## src/rtl/arb_pkg.sv

```systemverilog
// Shared types and helpers for the 4-way round-robin mux arbiter.
package arb_pkg;

    localparam int NREQ = 4;

    typedef enum logic {
        IDLE  = 1'b0,
        GRANT = 1'b1
    } arb_state_t;

    // Requester index to mux select {s1,s0}: 0->a, 1->b, 2->c, 3->d.
    function automatic logic [1:0] idx_to_sel(input logic [1:0] idx);
        return idx;
    endfunction

endpackage

```

## src/rtl/mux_4X1.sv

```systemverilog
// Existing shared 4:1 one-bit mux; {s1,s0} selects a/b/c/d.
module mux_4X1 (
    input  logic a,
    input  logic b,
    input  logic c,
    input  logic d,
    input  logic s0,
    input  logic s1,
    output logic y
);

    // Plain select decode.
    always_comb begin
        case ({s1, s0})
            2'b00:   y = a;
            2'b01:   y = b;
            2'b10:   y = c;
            default: y = d;
        endcase
    end

endmodule

```

## src/rtl/rr_pick4.sv

```systemverilog
// Combinational round-robin picker: first set req bit at or after start, wrapping.
module rr_pick4
    import arb_pkg::*;
(
    input  logic [NREQ-1:0] req,
    input  logic [1:0]      start,
    output logic            valid,
    output logic [1:0]      idx
);

    // Scan offsets from farthest to nearest so the nearest hit is the last write.
    always_comb begin
        valid = 1'b0;
        idx   = start;
        for (int k = NREQ - 1; k >= 0; k--) begin
            if (req[2'(start + 2'(k))]) begin
                valid = 1'b1;
                idx   = 2'(start + 2'(k));
            end
        end
    end

endmodule

```

## src/rtl/mux4_rr_arbiter.sv

```systemverilog
// Round-robin arbiter owning the selects of the shared 4:1 mux.
module mux4_rr_arbiter
    import arb_pkg::*;
#(
    parameter int MAX_HOLD = 8,
    parameter int CNT_W    = 8
) (
    input  logic       clk,
    input  logic       rst,
    input  logic [3:0] req,
    input  logic [3:0] din,
    output logic [3:0] gnt,
    output logic       s0,
    output logic       s1,
    output logic       busy,
    output logic       y
);

    arb_state_t       state;
    // ptr is the last granted index; while in GRANT it is also the owner.
    logic [1:0]       ptr;
    logic [CNT_W-1:0] cnt;
    logic             pick_valid;
    logic [1:0]       pick_idx;
    logic             release_now;
    logic             mux_out;

    // Search always starts just past the last owner, which covers both the
    // idle-entry case and the handoff case (own == ptr while granted).
    rr_pick4 u_pick (
        .req   (req),
        .start (2'(ptr + 2'd1)),
        .valid (pick_valid),
        .idx   (pick_idx)
    );

    assign release_now = !req[ptr] || (cnt == CNT_W'(MAX_HOLD - 1));

    // Single-process FSM with registered grant, selects and busy.
    always_ff @(posedge clk or posedge rst) begin
        if (rst) begin
            state    <= IDLE;
            ptr      <= 2'd3;
            cnt      <= '0;
            gnt      <= '0;
            {s1, s0} <= 2'b00;
            busy     <= 1'b0;
        end else if (state == GRANT && !release_now) begin
            cnt <= cnt + 1'b1;
        end else if (pick_valid) begin
            // New grant or zero-bubble handoff (possibly back to the same owner).
            state    <= GRANT;
            ptr      <= pick_idx;
            cnt      <= '0;
            gnt      <= 4'b0001 << pick_idx;
            {s1, s0} <= idx_to_sel(pick_idx);
            busy     <= 1'b1;
        end else begin
            // Nobody waiting: go idle, selects and ptr keep their last value.
            state <= IDLE;
            cnt   <= '0;
            gnt   <= '0;
            busy  <= 1'b0;
        end
    end

    mux_4X1 u_mux (
        .a  (din[0]),
        .b  (din[1]),
        .c  (din[2]),
        .d  (din[3]),
        .s0 (s0),
        .s1 (s1),
        .y  (mux_out)
    );

    assign y = busy & mux_out;

endmodule

```

## config.mk

```make
export PLATFORM = asap7
export DESIGN_NAME = mux4_rr_arbiter
export DESIGN_NICKNAME = d
export VERILOG_FILES = /design/src/rtl/arb_pkg.sv /design/src/rtl/mux_4X1.sv /design/src/rtl/rr_pick4.sv /design/src/rtl/mux4_rr_arbiter.sv
export SDC_FILE = /design/constraint.sdc
export NUM_CORES = 1
export LEC_CHECK = 0
export BUFFER_PORTS_ARGS = -buffer_cell BUFx2_ASAP7_75t_R
export CAP_MARGIN = 20
export CORE_AREA = 1.5 1.5 10.1 6.9
export CORNER = BC
export DETAILED_ROUTE_END_ITERATION = 6
export DIE_AREA = 0 0 11.6 8.4
export PLACE_DENSITY = 0.63
export SKIP_CTS_REPAIR_TIMING = 1
export SYNTH_ARGS = -nofsm -noshare
export SYNTH_HDL_FRONTEND = slang
export SYNTH_SLANG_ARGS = --single-unit
```

## constraint.sdc

```tcl
# times in ps, capacitances in fF
create_clock -name clk -period 190 [get_ports clk]
set_clock_uncertainty 20 [all_clocks]
set_input_delay 38 -clock clk [delete_from_list [all_inputs] [get_ports clk]]
set_output_delay 38 -clock clk [all_outputs]
set_load 1 [all_outputs]
```

==> flow_summary_export.csv, run 1 <==
group,metric,value,unit
outcome,outcome,"finished with violations",
outcome,violations,"negative setup slack",
detailed_routing,dr_wl_m4,26,um
worst_hold_path,hold_class,"in -> async",
logic_synthesis,ys_top_cells_by_area,"DFFASRHQNx1, INVx1, NAND2x1",
worst_setup_path,crit_family,"flip-flops",
power_and_ir_drop,combPwrFrac,61.1,%
global_routing,grt_max_degree,12,
worst_setup_path,cpPeakStageDelay,48,ps
floorplanning,start_util,31.9,%
global_routing,grt_pass1_wl,471,um
sta,fin_tns_setup,-41.3,ps
worst_setup_path,rrSetupSlack,-3,ps
placement,dp_slack,-7.88,ps
cells_and_area,final_nets,162,
sta,setup_viol,4,
worst_setup_path,worstSetupStartpoint,"s0",
cts,clockRootBuffer,"BUFx2",
detailed_routing,wl,280,um
sta,period_share,118,%
cells_and_area,fillers,210,
floorplanning,die_w,11.6,um
logic_synthesis,syn_avg_cell_area,0.144,um2
worst_setup_path,cp.depth,5,
placement,dpl_cell_area,18.1,um2
sta,rsz0062_at_grt,"true",
worst_setup_path,worst-path-max-fanout,3,
detailed_routing,drtAntennaViolNets,0,
cells_and_area,layout_commonest_cell,"BUFx2",
cts,cts.path.max_buffers,2,
logic_synthesis,synth-simple-area-share,22.6,%
cells_and_area,diodes,0,
sta,drv_slew,0,
global_routing,overflow,0,
logic_synthesis,synth_comb_area_leader,"simple AND/OR/NAND/NOR gates",
logic_synthesis,synth_xor_area_share,3.42,%
power_and_ir_drop,clkPwrFrac,10.3,%
cts,h-tree-depth,1,
worst_setup_path,cpMaxStageDelayCell,"DFFASRHQNx1",
cells_and_area,post-route-util,43.0,%
sta,maxClockFrequency,4450,MHz
cells_and_area,fin_cells,189,
logic_synthesis,synth_cell_types,27,
sta,worst_pin_slew,58.6,ps
worst_setup_path,crit_arrival,166,ps
logic_synthesis,syn_area,14.1,um2
worst_setup_path,r2r_cells,5,
floorplanning,rows,19,
run,drv_cap,0,
detailed_routing,drtPass1Iterations,3,
power_and_ir_drop,cellPowerDensity,35300,nW/um2
floorplanning,num_io_pins,18,
cts,cts_tree,"done",
worst_setup_path,criticalPathCategory,"reg -> out",
worst_setup_path,timing.rr.end,"cnt[7]",
logic_synthesis,synth-compound-area-share,19.4,%
sta,fin_crit,224,ps
cts,cts_sinks,17,
cells_and_area,drive_above_1_share,44.4,%
logic_synthesis,ys_seq_area_share,45.8,%
cts,worstSkewPairLatency,33,ps
worst_setup_path,endpoint_kind,"primary output",
power_and_ir_drop,sw_frac_of_total,38.8,%
detailed_routing,num_vias,1074,
floorplanning,design.die.area,97.4,um2
worst_setup_path,endpoint,"y",
placement,io_buffers,17,
sta,timing.final.ws_setup,-34.5,ps
cells_and_area,area_delta_synth_final,34.6,%
sta,worst_slew_margin_rel,81.7,%
worst_setup_path,r2r_start,"cnt[1]",
floorplanning,core,44.0,um2
cells_and_area,stdcell_area,18.9,um2
power_and_ir_drop,p_int,0.000409,W
detailed_routing,drt_iter0_markers,26,
worst_setup_path,cp_num_buf_inv,1,
logic_synthesis,netlist_instances,98,
detailed_routing,drt-m2-wl,136,um
power_and_ir_drop,peakVddDrop,10.5,mV
floorplanning,die_h,8.40,um
cells_and_area,mostFrequentLayoutCells,"BUFx2, BUFx3, DFFASRHQNx1, TIEHIx1, INVx1",
placement,place.detailed.hpwl,223,um
logic_synthesis,yosysTopAreaCell,"DFFASRHQNx1",
detailed_routing,drc_errors,0,
power_and_ir_drop,seqPwrFrac,28.6,%
logic_synthesis,synth-seq-cells,17,
global_routing,grt_pass1_vias,966,
global_routing,grt_usage,3.70,%
placement,numPlacedInstances,181,
detailed_routing,via_per_inst,5.68,
placement,routabilityCongestion,0.500,
logic_synthesis,synthAdderAreaFrac,0,%
worst_setup_path,worstPathCellList,"AND2x2, AO21x1, OR2x2, OA211x2, BUFx3",
cts,numCtsBuffers,3,
power_and_ir_drop,p_leak,9.64,nW
logic_synthesis,netlist.area_leader.share,45.8,%
detailed_routing,dr_wl_m3,111,um
detailed_routing,wire_per_inst,1.48,um
worst_setup_path,worstPathRequired,132,ps
logic_synthesis,yosysWarnings,1,
worst_setup_path,crit_path_start_kind,"flop",
power_and_ir_drop,p_sw,0.000259,W
cts,path_clk_slew,20,ps
sta,final-hold-violation-count,0,
==> area by class of cell <==
class / instances / area [um2] / share of cell area [%]
Tie cell: 17 / 0.744 / 3.93
Multi-Input combinational cell: 59 / 6.47 / 34.2
Sequential cell: 17 / 6.44 / 34.0
Clock buffer: 4 / 0.292 / 1.54
Inverter: 17 / 0.773 / 4.08
Tap cell: 38 / 1.11 / 5.85
Timing Repair Buffer: 37 / 3.11 / 16.4
==> cells by family after synthesis <==
group / after synthesis
xor+xnor: 3
flops: 17
buf+inv: 21
other cells: 1
compound gates: 23
simple gates: 33
==> cell usage after synthesis, drive strengths merged <==
master,instances
NOR2,2
NAND2,8
AND2,5
OR2,4
OAI21,4
OA21,2
XOR2,3
INV,17
AO221,2
AO32,3
AND5,1
OAI22,2
NOR3,2
OA31,1
DFFASRHQN,17
BUF,4
TIEHI,1
AND3,5
OA211,4
OR4,2
OR3,4
AO21,5
==> worst reg2reg max path: cells and delay by family, from the launching register on <==
kind | cells | stage delay (ps)
AND/OR/NAND/NOR | 4 | 89
flip-flops | 1 | 47
XOR/XNOR | 1 | 26
==> state kept, by name, summed over array words and instances (netlist names) <==
register and flops:
cnt 8, gnt 4, ptr 2, s0 1, s1 1, state 1
==> metal layers <==
layer / share of wire (%) / track usage, %
M2: 49 / 10.2
M3: 40 / 5.51
M4: 9.3 / 1.83
M5: 2.1 / 0.662
M6: 0 / 0
M7: 0 / 0
==> worst min path at each step <==
stage               endpoint
floorplan             gnt[0]
global placement      gnt[2]
detailed placement    gnt[2]
CTS                   cnt[0]
global route          cnt[0]
finish                cnt[1]
==> per-stage QoR <==
| stage | total power [W] | hold WS [ps] |
|---|---|---|
| 6_report | 0.000668 | 6.79 |
| 2_1_floorplan | 0.000476 | 17.3 |
| 4_1_cts | 0.000642 | -5.57 |
| 3_3_place_gp | 0.000570 | 19.4 |
| 5_1_grt | 0.000694 | 5.70 |
| 3_5_place_dp | 0.000574 | 19.0 |
==> power by group through the flow <==
stage / logic [W] / registers [W] / clock network [W]
4_1_cts: 0.000379 / 0.000191 / 0.0000709
6_report: 0.000408 / 0.000191 / 0.0000691
3_3_place_gp: 0.000375 / 0.000195 / 0
5_1_grt: 0.000426 / 0.000193 / 0.0000753
3_5_place_dp: 0.000379 / 0.000195 / 0
2_1_floorplan: 0.000279 / 0.000197 / 0
No activity file was read; power rests on OpenSTA's default activity.
==> run 2: changes to the inputs <==
SETUP_SLACK_MARGIN = 40.0   (was not set)
==> flow_summary_export.csv, run 2 (synthesis gave the netlist of run 1 again) <==
group,metric,value,unit
cts,worstSkewPairLatency,33,ps
floorplanning,rows,19,
sta,fin_crit,225,ps
cts,h-tree-depth,1,
cells_and_area,largest_reg_flops,8,
power_and_ir_drop,fin_total_pwr,0.000737,W
sta,rsz0062_at_grt,"true",
cts,numCtsBuffers,3,
worst_setup_path,crit_family,"flip-flops",
worst_hold_path,hold_class,"in -> async",
placement,dp_slack,-8.07,ps
worst_setup_path,worst-path-max-fanout,3,
global_routing,grt_pass1_vias,935,
run,drv_cap,0,
placement,io_buffers,17,
floorplanning,design.die.area,97.4,um2
cells_and_area,layout_commonest_cell,"BUFx3",
global_routing,grtUsagem2,9.43,%
cells_and_area,drive_above_1_share,46.5,%
cells_and_area,area_delta_synth_final,40.4,%
sta,setup_viol,4,
cells_and_area,diodes,0,
cells_and_area,mostFrequentLayoutCells,"BUFx3, DFFASRHQNx1, TIEHIx1, INVx1, BUFx2",
sta,timing.final.ws_setup,-34.8,ps
floorplanning,num_io_pins,18,
detailed_routing,via_per_inst,5.61,
detailed_routing,drc_errors,0,
global_routing,use_m3,6.13,%
cts,path_clk_slew,21,ps
cts,cts.path.max_buffers,2,
global_routing,m4_usage,1.78,%
outcome,violations,"negative setup slack",
sta,drv_slew,0,
cts,cts_tree,"done",
detailed_routing,wl,290,um
power_and_ir_drop,peakVddDrop,9.99,mV
cells_and_area,top_regs,"cnt: 8 flops, gnt: 4 flops, ptr: 2 flops",
global_routing,grt_pass1_wl,453,um
outcome,outcome,"finished with violations",
sta,worst_pin_slew,62.9,ps
sta,maxClockFrequency,4450,MHz
worst_setup_path,cp_num_buf_inv,1,
detailed_routing,num_vias,1083,
detailed_routing,wire_per_inst,1.50,um
floorplanning,die_h,8.40,um
worst_setup_path,cpPeakStageDelay,48,ps
sta,worst_slew_margin_rel,80.3,%
cts,cts_sinks,17,
power_and_ir_drop,p_leak,10.5,nW
detailed_routing,drt_iter0_markers,15,
floorplanning,start_util,31.9,%
detailed_routing,drtAntennaViolNets,0,
worst_setup_path,criticalPathCategory,"reg -> out",
sta,final-hold-violation-count,0,
global_routing,busiest_layer,"M2",
cells_and_area,fillers,223,
worst_setup_path,endpoint_kind,"primary output",
power_and_ir_drop,cellPowerDensity,37300,nW/um2
cells_and_area,post-route-util,44.9,%
cts,clockRootBuffer,"BUFx2",
placement,place.detailed.hpwl,228,um
worst_setup_path,crit_path_start_kind,"flop",
placement,routabilityCongestion,0.498,
sta,holdWs,6.83,ps
global_routing,overflow,0,
cells_and_area,top_register,"cnt",
floorplanning,die_w,11.6,um
worst_setup_path,cpMaxStageDelayCell,"DFFASRHQNx1",
floorplanning,core,44.0,um2
detailed_routing,drtPass1Iterations,2,
global_routing,grt_max_degree,12,
worst_setup_path,worstPathRequired,132,ps
cells_and_area,final_nets,166,
global_routing,grt_usage,3.63,%
sta,period_share,118,%
worst_setup_path,worstPathCellList,"AND2x2, AO21x1, OR2x2, OA211x2, BUFx3",
worst_setup_path,crit_arrival,167,ps
[run 2: changes by cell type in the layout (fill, tap and decap cells not counted)]
cell    delta
AND2x4     +2
BUFx6f     +2
BUFx2      -7
NOR3x1     -1
AND2x2     -2
BUFx3      +9
NOR3x2     +1
[run 2: power breakdown]
| group | total (W) | switching (W) | internal [W] | leakage [nW] |
|---|---|---|---|---|
| Clock | 0.0000695 | 0.0000413 | 0.0000281 | 0.174 |
| Sequential | 0.000192 | 0.0000276 | 0.000165 | 1.86 |
| Combinational | 0.000475 | 0.000209 | 0.000267 | 8.49 |
[run 2: worst min-delay path, cell delays in order]
cell   delay, ps
BUFx2         10
BUFx2         12
INVx1         24
[run 2: cell type report]
type	instances	area (um2)	share of cell area (%)
inverters	17	0.773	3.91
flip-flops and latches	17	6.44	32.6
clock buffers	4	0.292	1.48
multi-input cells	59	6.72	34.0
well taps	38	1.11	5.61
repair buffers	41	3.67	18.6
tie cells	17	0.744	3.76
[run 2: worst paths after layout]
check,startpoint,endpoint,slack [ps],cells after the start
min in group clk,req[3],state,17,2
hold / removal,rst,s1,7,3
max in group asynchronous,rst,cnt[6],95,4
setup reg to reg,cnt[3],cnt[7],-4,5
setup / recovery,s0,y,-35,5
hold reg to reg,gnt[1],gnt[1],26,2
[run 2: through the flow]
step | cell area, um2 | TNS [ps] | cells
floorplan | 15.0 | -15.9 | 114
CTS | 18.5 | -46.0 | 185
global route | 19.8 | -74.7 | 193
finish | 19.8 | -44.1 | 193
global placement | 18.2 | -13.1 | 181
detailed placement | 18.2 | -19.8 | 181
[run 2: per-layer routing]
layer	up-vias	routed length, um	share of wire [%]
M7	-	0	0
M6	0	0	0
M5	0	7	2.4
M4	9	27	9.3
M3	61	123	42
M2	588	131	45
M1	425	-	-
==> run 3: changes to the inputs <==
CELL_PAD_IN_SITES_DETAIL_PLACEMENT = 1   (was not set)
CELL_PAD_IN_SITES_GLOBAL_PLACEMENT = 1   (was not set)
PLACE_DENSITY = 0.73   (was 0.63)
==> flow_summary_export.csv, run 3 (synthesis gave the netlist of run 1 again) <==
group,metric,value,unit
power_and_ir_drop,p_sw,0.000288,W
placement,io_buffers,17,
detailed_routing,drtAntennaViolNets,0,
detailed_routing,num_vias,1100,
placement,place.detailed.hpwl,233,um
power_and_ir_drop,seqPwrFrac,25.0,%
sta,fin_tns_setup,-44.0,ps
cells_and_area,fillers,298,
cells_and_area,final_nets,170,
cts,path_clk_slew,21,ps
worst_setup_path,crit_arrival,167,ps
power_and_ir_drop,peakVddDrop,9.31,mV
global_routing,grt_max_degree,18,
floorplanning,core,44.0,um2
sta,worst_slew_margin_rel,65.5,%
global_routing,use_m3,7.12,%
cells_and_area,top_regs,"cnt: 8 flops, gnt: 4 flops, ptr: 2 flops",
placement,routabilityCongestion,0.480,
power_and_ir_drop,clkPwrFrac,9.0,%
power_and_ir_drop,p_int,0.000478,W
sta,setup_viol,5,
global_routing,overflow,0,
placement,dp_slack,-8.49,ps
power_and_ir_drop,combPwrFrac,66.1,%
sta,maxClockFrequency,4450,MHz
detailed_routing,drt_iter0_markers,16,
cells_and_area,diodes,0,
worst_setup_path,crit_path_start_kind,"flop",
global_routing,grt_pass1_vias,1045,
floorplanning,rows,19,
sta,drv_slew,0,
cells_and_area,post-route-util,45.7,%
cts,numCtsBuffers,3,
worst_setup_path,rrSetupSlack,-3,ps
run,drv_cap,0,
global_routing,grt_usage,3.94,%
worst_setup_path,r2r_cells,5,
global_routing,grt_pass1_wl,493,um
detailed_routing,dr_wl_m4,22,um
detailed_routing,drtPass1Iterations,2,
floorplanning,design.die.area,97.4,um2
cts,cts.path.max_buffers,2,
worst_hold_path,hold_class,"in -> async",
global_routing,grtUsagem2,8.87,%
sta,timing.final.ws_setup,-34.8,ps
worst_setup_path,criticalPathCategory,"reg -> out",
outcome,outcome,"finished with violations",
floorplanning,die_w,11.6,um
outcome,violations,"negative setup slack",
cts,worstSkewPairLatency,32,ps
sta,fin_crit,225,ps
detailed_routing,wire_per_inst,1.60,um
placement,numPlacedInstances,180,
cells_and_area,mostFrequentLayoutCells,"BUFx3, DFFASRHQNx1, TIEHIx1, INVx1, BUFx2",
detailed_routing,drc_errors,0,
global_routing,busiest_layer,"M2",
sta,rsz0062_at_grt,"true",
sta,period_share,118,%
cells_and_area,layout_commonest_cell,"BUFx3",
worst_setup_path,timing.rr.end,"cnt[7]",
cts,cts_sinks,17,
floorplanning,start_util,31.9,%
detailed_routing,dr_wl_m3,140,um
worst_setup_path,worst-path-max-fanout,3,
worst_setup_path,worstPathRequired,132,ps
detailed_routing,wl,316,um
worst_setup_path,endpoint_kind,"primary output",
sta,final-hold-violation-count,0,
cts,cts_tree,"done",
cells_and_area,area_delta_synth_final,43.1,%
worst_setup_path,r2r_start,"cnt[3]",
detailed_routing,via_per_inst,5.58,
cts,h-tree-depth,1,
power_and_ir_drop,sw_frac_of_total,37.6,%
global_routing,m4_usage,1.74,%
floorplanning,die_h,8.40,um
cts,clockRootBuffer,"BUFx2",
cells_and_area,fin_cells,197,
power_and_ir_drop,cellPowerDensity,38100,nW/um2
cells_and_area,drive_above_1_share,48.4,%
power_and_ir_drop,p_leak,11.0,nW
floorplanning,num_io_pins,18,
cells_and_area,largest_reg_flops,8,
detailed_routing,drt-m2-wl,140,um
cells_and_area,top_register,"cnt",
sta,worst_pin_slew,110,ps
[run 3: cell count changes in the layout (fill, tap and decap cells not counted)]
cell	change
INVx2	+1
BUFx2	-1
BUFx3	+5
INVx1	-1
[run 3: cell type report]
| type | count | area [um2] | area share, % |
|---|---|---|---|
| Multi-Input combinational cell | 59 | 6.72 | 33.4 |
| Sequential cell | 17 | 6.44 | 32.0 |
| Timing Repair Buffer | 45 | 4.04 | 20.1 |
| Tap cell | 38 | 1.11 | 5.50 |
| Inverter | 17 | 0.787 | 3.91 |
| Tie cell | 17 | 0.744 | 3.69 |
| Clock buffer | 4 | 0.292 | 1.45 |
[run 3: metrics by stage]
| step | total power (W) | hold slack (ps) | area, um2 |
|---|---|---|---|
| detailed placement | 0.000585 | 19.3 | 18.1 |
| finish | 0.000766 | 7.26 | 20.1 |
| global placement | 0.000576 | 19.3 | 18.1 |
| floorplan | 0.000486 | 17.3 | 15.0 |
| CTS | 0.000652 | 8.53 | 18.4 |
| global route | 0.000796 | 9.54 | 20.1 |
[run 3: worst max path at each step]
stage                       from      to  slack, ps  cells past startpoint
after floorplan           cnt[1]  cnt[7]        -16                      5
after global routing          s0       y        -40                      5
after detailed placement  req[1]  gnt[0]         -8                      6
final                         s0       y        -35                      5
after global placement    req[1]  gnt[2]         -6                      6
after CTS                     s0       y        -37                      5
[run 3: power by group through the flow]
stage	Clock (W)	Combinational [W]	Sequential (W)
after floorplan	0	0.000288	0.000198
after global placement	0	0.000379	0.000197
after detailed placement	0	0.000387	0.000198
after CTS	0.0000693	0.000389	0.000194
after global routing	0.0000731	0.000529	0.000193
final	0.0000687	0.000506	0.000191
[run 3: routing by layer]
metal	part of all wire [%]	vias to the layer above
M3	44	38
M2	44	620
M7	0	-
M5	4.1	0
M4	7.0	9
M1	-	433
M6	0	0
[run 3: critical path: stages, from the launching register on]
cell and delay, ps:
DFFASRHQNx1 48, AND2x2 19, AO21x1 15, OR2x2 15, OA211x2 24, BUFx3 13
